===== config.mk =====
export PLATFORM = ihp-sg13g2
export DESIGN_NAME = jk_trace_decoder
export DESIGN_NICKNAME = d
export VERILOG_FILES = /design/src/rtl/jk_trace_decoder.sv
export SDC_FILE = /design/constraint.sdc
export NUM_CORES = 1
export LEC_CHECK = 0
export BUFFER_PORTS_ARGS = -buffer_cell sg13g2_buf_4
export CORE_AREA = 20 20 101 104
export CTS_BUF_LIST = sg13g2_buf_2 sg13g2_buf_4 sg13g2_buf_8
export DETAILED_ROUTE_END_ITERATION = 10
export DIE_AREA = 0 0 121 124
export MAX_ROUTING_LAYER = Metal4
export PLACE_DENSITY = 0.76
export SYNTH_ARGS = -nofsm -noshare
export SYNTH_HDL_FRONTEND = slang
export SYNTH_SLANG_ARGS = --single-unit

===== constraint.sdc =====
create_clock -name clk -period 1.1 [get_ports clk]
set_input_delay 0.275 -clock clk [delete_from_list [all_inputs] [get_ports clk]]
set_output_delay 0.275 -clock clk [all_outputs]
set_load 0.1 [all_outputs]

===== src/rtl/jk_trace_decoder.sv =====
// Recovers the X/Y input stream of the two-JK-flip-flop circuit from its sampled F1/F2 trace,
// packs recovered Y bits into words and flags impossible transitions. Optional: JKDEC_IDLE_TIMEOUT_EN.
module jk_trace_decoder #(
  parameter int unsigned WORD_W   = 8,
  parameter int unsigned CNT_W    = 8,
  parameter int unsigned IDLE_LIM = 16
) (
  input  logic              clk,
  input  logic              reset,
  input  logic              f_valid,
  input  logic              f1,
  input  logic              f2,
  output logic              sync,
  output logic              sym_valid,
  output logic              x_out,
  output logic              y_out,
  output logic [WORD_W-1:0] word_out,
  output logic              word_valid,
  input  logic              word_ready,
  output logic              overflow,
  output logic              err_pulse,
  output logic [CNT_W-1:0]  err_count,
  output logic              idle_to
);

  localparam int unsigned   CW   = (WORD_W > 2) ? $clog2(WORD_W) : 1;
  localparam logic [CW-1:0] LAST = CW'(WORD_W - 1);

  typedef enum logic {UNSYNC, TRACK} state_t;

  state_t              state, state_n;
  logic                ref_a, ref_b;
  logic [CW-1:0]       cnt;
  logic [WORD_W-2:0]   sh, sh_n;
  logic                hold, step, illegal, ybit, word_done, load, timeout;

  assign sync = (state == TRACK);

  always_comb begin
    hold      = f_valid && (state == TRACK) && (f1 == ref_a) && (f2 == ref_b);
    illegal   = f_valid && (state == TRACK) && (f1 != ref_a) && (f2 != ref_b);
    step      = f_valid && (state == TRACK) && !hold && !illegal;
    // With X=0 the circuit gives A'=Y^B, so Y is recovered as A'^B using the old B
    ybit      = f1 ^ ref_b;
    word_done = step && (cnt == LAST);
    load      = word_done && (!word_valid || word_ready);
  end

  always_comb begin
    sh_n = sh;
    for (int unsigned i = 0; i < WORD_W - 1; i++) begin
      if (cnt == CW'(i)) sh_n[i] = ybit;
    end
  end

  always_comb begin
    state_n = state;
    if (f_valid) begin
      if (state == UNSYNC) state_n = TRACK;
      else if (timeout)    state_n = UNSYNC;
    end
  end

  always_ff @(posedge clk) begin
    if (reset) begin
      state      <= UNSYNC;
      ref_a      <= 1'b0;
      ref_b      <= 1'b0;
      cnt        <= '0;
      sh         <= '0;
      sym_valid  <= 1'b0;
      x_out      <= 1'b0;
      y_out      <= 1'b0;
      err_pulse  <= 1'b0;
      err_count  <= '0;
      word_out   <= '0;
      word_valid <= 1'b0;
      overflow   <= 1'b0;
    end else begin
      state     <= state_n;
      sym_valid <= step || hold;
      x_out     <= hold;
      y_out     <= step && ybit;
      err_pulse <= illegal;
      if (f_valid) begin
        ref_a <= f1;
        ref_b <= f2;
      end
      if (illegal || timeout) begin
        cnt <= '0;
      end else if (step) begin
        cnt <= word_done ? '0 : cnt + CW'(1);
        sh  <= sh_n;
      end
      if (illegal && (err_count != '1)) err_count <= err_count + CNT_W'(1);
      // A load in the handshake cycle keeps word_valid high with the new word
      if (load) begin
        word_out   <= {ybit, sh};
        word_valid <= 1'b1;
      end else if (word_valid && word_ready) begin
        word_valid <= 1'b0;
      end
      if (word_done && !load) overflow <= 1'b1;
    end
  end

`ifdef JKDEC_IDLE_TIMEOUT_EN
  localparam int unsigned IW = $clog2(IDLE_LIM + 1);
  logic [IW-1:0] idle_cnt;

  assign timeout = hold && (idle_cnt == IW'(IDLE_LIM - 1));

  always_ff @(posedge clk) begin
    if (reset) begin
      idle_cnt <= '0;
      idle_to  <= 1'b0;
    end else begin
      idle_to <= timeout;
      if (timeout || step || illegal || (state == UNSYNC)) idle_cnt <= '0;
      else if (hold)                                        idle_cnt <= idle_cnt + IW'(1);
    end
  end
`else
  logic idle_lim_unused;
  assign idle_lim_unused = (IDLE_LIM != 0);
  assign timeout         = 1'b0;
  assign idle_to         = 1'b0;
`endif

endmodule


==> results of run 1 <==
[stage by stage]
stage          utilization (%)  hold WS [ns]  setup slack, ns
3_5_place_dp              63.9         0.298           -0.118
6_report                  67.6         0.220           0.0429
2_1_floorplan                -         0.294          -0.0691
5_1_grt                   67.6         0.211          -0.0536
4_1_cts                   66.6         0.215          0.00776
3_3_place_gp              63.9         0.283          -0.0961
[cell type report]
class	instances	area (um^2)
Clock buffer	11	149
Clock inverter	5	27.2
Fill cell	319	2070
Inverter	5	27.2
Multi-Input combinational cell	118	1390
Sequential cell	35	1740
Tie cell	36	261
Timing Repair Buffer	68	737
[cells in the mapped netlist (all sizes together)]
library cell and number:
mux2 19, nand2 5, inv 5, buf 8, nor2 13, o21ai 3
tielo 1, tiehi 1, nand3 5, xnor2 5, nor3 7, and3 1
or4 2, or3 2, xor2 3, nor4 6, and2 2, a21o 1
nand4 7, nand2b 5, nor2b 19, and4 1, dfrbpq 35, a21oi 10
or2 2
[timing repair]
item / 4_1_cts / 5_1_grt
setup buffers: 0 / 3
pin swaps: 1 / 10
gates resized for setup: 1 / 6
endpoints found under the setup margin: 2 / 16
hold buffers: 0 / 0
[flip-flops by register name (all words and copies together) (netlist names)]
signal / flops
sync: 1
word_valid: 1
y_out: 1
cnt: 3
word_out: 8
err_pulse: 1
sh: 7
sym_valid: 1
overflow: 1
ref_a: 1
err_count: 8
x_out: 1
ref_b: 1
[power by group through the flow]
stage                     Clock, W  Sequential (W)  Combinational (W)
after floorplan                  0         0.00179          0.0000893
final                     0.000669         0.00175           0.000203
after detailed placement         0         0.00177           0.000187
after global placement           0         0.00177           0.000185
after global routing      0.000747         0.00175           0.000224
after CTS                 0.000695         0.00175           0.000188
[worst paths after layout]
kind / from / endpoint / slack, ns / cells past startpoint
worst max-delay path: ref_b / sh[1] / 0.04 / 6
worst min-delay path: reset / err_count[2] / 0.22 / 2
worst max register to register: ref_b / sh[1] / 0.04 / 6
worst min register to register: overflow / overflow / 0.31 / 2
[cell families (layout without fill, tap and decap cells)]
logic type      Yosys count  in the layout  synth area share (%)
xor+xnor                  8              8                  3.70
flops                    35             35                  54.7
simple gates             77             77                  23.0
mux                      19             19                  11.0
buf+inv                  13             89                  2.95
other cells               2             36                 0.463
compound gates           14             14                  4.17
[layout by cell type, fill, tap and decap left out, drive strengths merged]
cell / Yosys / final
a21o: 1 / 1
a21oi: 10 / 10
and2: 2 / 2
and3: 1 / 1
and4: 1 / 1
buf: 8 / 79
dfrbpq: 35 / 35
inv: 5 / 10
mux2: 19 / 19
nand2: 5 / 5
nand2b: 5 / 5
nand3: 5 / 5
nand4: 7 / 7
nor2: 13 / 13
nor2b: 19 / 19
nor3: 7 / 7
nor4: 6 / 6
o21ai: 3 / 3
or2: 2 / 2
or3: 2 / 2
or4: 2 / 2
tiehi: 1 / 35
tielo: 1 / 1
xnor2: 5 / 5
xor2: 3 / 3
[worst max-delay path: stages (launching register included)]
cell	delay (ns)
dfrbpq_2	0.20
xnor2_1	0.12
buf_2	0.10
xnor2_1	0.10
buf_2	0.10
or4_1	0.17
mux2_1	0.14
[metal layers]
| layer | track usage, % | up-vias |
|---|---|---|
| Metal1 | - | 786 |
| Metal2 | 13.6 | 537 |
| Metal3 | 8.02 | 8 |
| Metal4 | 0 | 0 |
| Metal5 | - | - |
==> impl_metrics.py, run 1 <==
metrics = {
    "timing": {
        "drv_fanout": 0,
        "hold_violations": 0,
        "fin_tns_setup_ns": 0,
        "timing.final.crit_share_pct": 96.1,
        "finalSetupViolations": 0,
        "timing.fmax_mhz": 946,
        "skew_ns": 0.00805,
        "report.final.slew_viol_count": 0,
        "tightest_slew_ns": 0.191,
        "finalCriticalPeriod_ns": 1.06,
        "grt_setup_unrepaired": "true",
        "relSlewSlack_pct": 92.4,
    },
    "detailed_routing": {
        "drt_pre_antenna_iters": 4,
        "metal4_length_um": 21,
        "wl_metal3_um": 2150,
        "finalWirelength_um": 5290,
        "drc": 0,
        "wl_metal2_um": 3120,
        "detail-route-antenna-nets": 0,
        "drt_iter0_markers": 35,
        "maxUsedRoutingLayer": "Metal4",
        "routedWlPerCell_um": 19.0,
        "vias_per_cell": 4.79,
        "via_count": 1331,
    },
    "floorplanning": {
        "die_x_um": 121,
        "die_area_um2": 15000,
        "floorplan.initialDensity_pct": 49.0,
        "pin_count": 30,
        "die_y_um": 124,
        "coreArea_um2": 6400,
        "num_tap_cells": 0,
        "std_cell_rows": 21,
    },
    "setup_path": {
        "worst_setup_path_start_kind": "flip-flop",
        "critPathKind": "reg2reg",
        "critPathMaxFanout": 4,
        "crit_arrival_ns": 1.16,
        "cp.required_ns": 1.20,
        "cp-end-kind": "flip-flop",
    },
    "pwr": {
        "seq_power_share_pct": 66.7,
        "p_clk_share_pct": 25.5,
        "leakage_nw": 154,
        "power_switching_w": 0.000457,
        "p_int_w": 0.00216,
        "irDropWorstVdd_mv": 2.80,
        "comb_power_share_pct": 7.7,
        "power_density_nw_per_um2": 606,
        "switching_share_pct": 17.5,
        "finalPower_w": 0.00262,
    },
    "clocking": {
        "htreeDepth": 3,
        "worstSkewPairLatency_ns": 0.22,
        "clk_path_buf_depth": 2,
        "numCtsBuffers": 9,
        "clockRootBuffer": "buf_4",
        "clk_pin_slew_worst_paths_ns": 0.04,
        "cts_tree": "done",
        "clock_sinks": 35,
    },
    "final_layout": {
        "nNetsFinal": 279,
        "final-instance-count-excl-fill": 278,
        "antenna_cells": 0,
        "final_area_um2": 4330,
        "drive_gt1_share_pct": 25.2,
        "syn_to_final_growth_pct": 38.0,
    },
    "grt": {
        "grt_pass1_vias": 1419,
        "grtUsageTotal_pct": 7.26,
        "grt_pass1_wl_um": 8730,
        "grt-ovfl-total": 0,
        "antenna_found_initial": 0,
        "grt_max_degree": 9,
    },
    "yosys": {
        "syn-cell-area_um2": 3140,
        "netlist_instances": 168,
        "synth_cell_types": 27,
        "synth_top_area_share_pct": 54.7,
        "synth_top_area_cell": "dfrbpq_1",
        "yosysSeqAreaShare_pct": 54.7,
        "ys_ff_latch": 35,
        "ys_warn_count": 1,
        "synth.avg_cell_area_um2": 18.7,
        "synth_area_leaders": "dfrbpq_1 (55%), mux2_1 (11%), nor2b_1 (5.5%), nor2_1 (3.0%), a21oi_1 (2.9%)",
    },
    "run_status": {
        "outcome": "complete, no violations",
    },
    "place": {
        "place_inst": 259,
        "gp_congestion": 0.613,
        "dp_hpwl_um": 4180,
        "numPortBuffers": 28,
        "place_area_um2": 4090,
    },
    "min_path": {
        "min_path_type": "in2reg",
    },
    "job": {
        "maxCapViolCount": 0,
    },
}
(Power assumes the default switching activity.)
==> inputs of run 2 (changes only) <==
--- a/config.mk
+++ b/config.mk
@@ -5,9 +5,10 @@
 export SDC_FILE = /design/constraint.sdc
 export NUM_CORES = 1
 export LEC_CHECK = 0
+export ABC_CLOCK_PERIOD_IN_PS = 1100
 export BUFFER_PORTS_ARGS = -buffer_cell sg13g2_buf_4
 export CORE_AREA = 20 20 101 104
-export CTS_BUF_LIST = sg13g2_buf_2 sg13g2_buf_4 sg13g2_buf_8
+export CTS_BUF_LIST = sg13g2_buf_16
 export DETAILED_ROUTE_END_ITERATION = 10
 export DIE_AREA = 0 0 121 124
 export MAX_ROUTING_LAYER = Metal4
==> run 2 against run 1 <==
Worst hold slack better by 0.066 ns. Clock power is 150% higher. Utilization is 4.5 points higher. Count of clock-buffer cells in the layout is 2 lower. Critical path depth is 1 higher. Sequential share of layout area is 2.5 points lower. Global-route usage is 0.55 points higher. Fmax is 2.5% lower. Cell area is 6.7% higher. Clock skew is 0.0040 ns lower.
==> impl_metrics.py, run 2 (same netlist as run 1, synthesis figures left out) <==
metrics = {
    "clocking": {
        "clockRootBuffer": "buf_16",
        "clock_sinks": 35,
        "numCtsBuffers": 9,
        "worstSkewPairLatency_ns": 0.16,
        "htreeDepth": 3,
        "clk_path_buf_depth": 2,
        "clk_pin_slew_worst_paths_ns": 0.02,
        "cts_tree": "done",
        "holdBufCountCts": 0,
    },
    "run_status": {
        "outcome": "complete, no violations",
    },
    "setup_path": {
        "worst_setup_path_start_kind": "flip-flop",
        "rr_startpoint": "ref_b",
        "critPathKind": "reg2reg",
        "crit_arrival_ns": 1.12,
        "critPathMaxFanout": 4,
        "cp.required_ns": 1.14,
        "setup.worst_path.start": "ref_b",
        "cp-end-kind": "flip-flop",
    },
    "grt": {
        "grt-ovfl-total": 0,
        "grt_pass1_vias": 1452,
        "grt_max_degree": 9,
        "antenna_found_initial": 0,
        "grtUsageTotal_pct": 7.81,
        "grt_pass1_wl_um": 9200,
    },
    "floorplanning": {
        "std_cell_rows": 21,
        "die_area_um2": 15000,
        "coreArea_um2": 6400,
        "die_x_um": 121,
        "floorplan.initialDensity_pct": 49.0,
        "pin_count": 30,
        "die_y_um": 124,
        "num_tap_cells": 0,
    },
    "timing": {
        "timing.fmax_mhz": 923,
        "finalSetupViolations": 0,
        "tightest_slew_ns": 0.189,
        "finalCriticalPeriod_ns": 1.08,
        "relSlewSlack_pct": 92.5,
        "grt_setup_unrepaired": "true",
        "fin_tns_setup_ns": 0,
        "skew_ns": 0.00401,
        "finalHoldWorstSlack_ns": 0.286,
        "timing.final.crit_share_pct": 98.5,
        "hold_violations": 0,
        "report.final.slew_viol_count": 0,
        "drv_fanout": 0,
    },
    "final_layout": {
        "layout_commonest_cell": "tiehi",
        "antenna_cells": 0,
        "final_cell_mix": "tiehi (35), buf_1 (34), buf_4 (32), dfrbpq_1 (23)",
        "nFillCells": 287,
        "reg.largest.list": "err_count (8), word_out (8), sh (7)",
        "drive_gt1_share_pct": 23.8,
        "syn_to_final_growth_pct": 47.2,
        "nNetsFinal": 283,
    },
    "detailed_routing": {
        "detail-route-antenna-nets": 0,
        "routedWlPerCell_um": 19.9,
        "vias_per_cell": 4.87,
        "drt_iter0_markers": 57,
        "finalWirelength_um": 5620,
        "drt_pre_antenna_iters": 4,
        "via_count": 1372,
        "drc": 0,
    },
    "place": {
        "numPortBuffers": 28,
        "dp_hpwl_um": 4180,
        "gp_congestion": 0.613,
    },
    "min_path": {
        "hold_path.startpoint": "reset",
        "min_path_type": "in2reg",
    },
    "pwr": {
        "irDropWorstVdd_mv": 4.32,
        "leakage_nw": 148,
        "power_density_nw_per_um2": 787,
    },
    "job": {
        "maxCapViolCount": 0,
    },
}
-- run 2: cell count changes in the layout (fill, tap and decap cells not counted), sizes merged --
cell,delta
buf,+2
inv,+2
-- run 2: cell type report --
class / count / area (um^2) / area share, %
clock buffers: 9 / 408 / 8.84
flip-flops and latches: 35 / 1740 / 37.6
inverters: 5 / 27.2 / 0.590
clock inverters: 7 / 38.1 / 0.825
multi-input cells: 118 / 1380 / 29.9
repair buffers: 72 / 766 / 16.6
tie cells: 36 / 261 / 5.66
-- run 2: worst max-delay path, stage by stage (launching register included) --
cell	delay (ns)
dfrbpq_2	0.20
xnor2_1	0.11
buf_1	0.11
xnor2_1	0.09
buf_2	0.11
buf_2	0.08
nand4_1	0.10
mux2_1	0.16
-- run 2: timing repair --
item,4_1_cts,5_1_grt
resized for setup,1,5
hold endpoints to repair,0,0
setup endpoints to repair,5,28
setup buffers,1,6
pin swaps,6,10
-- run 2: final timing paths --
check	end	slack (ns)	cells after the start
worst max-delay path	sh[6]	0.02	7
worst min-delay path	err_count[2]	0.29	2
worst max register to register	sh[6]	0.02	7
worst min register to register	err_count[7]	0.30	2
-- run 2: stage by stage --
stage                     std cells  worst slack [ns]  utilization (%)  power [W]  instance area (um^2)
after floorplan                 202           -0.0691                -    0.00188                  3450
after global placement          259           -0.0961             63.9    0.00195                  4090
after detailed placement        259            -0.118             63.9    0.00196                  4090
after CTS                       276           0.00364             71.0    0.00365                  4540
after global routing            282           -0.0589             72.1    0.00374                  4620
final                           282            0.0161             72.1    0.00363                  4620
-- run 2: report_power, final --
| part | switching [W] | internal [W] | total [W] |
|---|---|---|---|
| combinational | 0.000130 | 0.0000795 | 0.000210 |
| clock | 0.000461 | 0.00121 | 0.00167 |
| sequential | 0.0000102 | 0.00175 | 0.00176 |
-- run 2: layer usage --
metal   global-route usage, %  vias to the layer above  wire length, um
Metal2                   15.3                      562             3380
Metal5                      -                        -                0
Metal4                      0                        0               57
Metal1                      -                      796                -
Metal3                   8.05                       14             2190
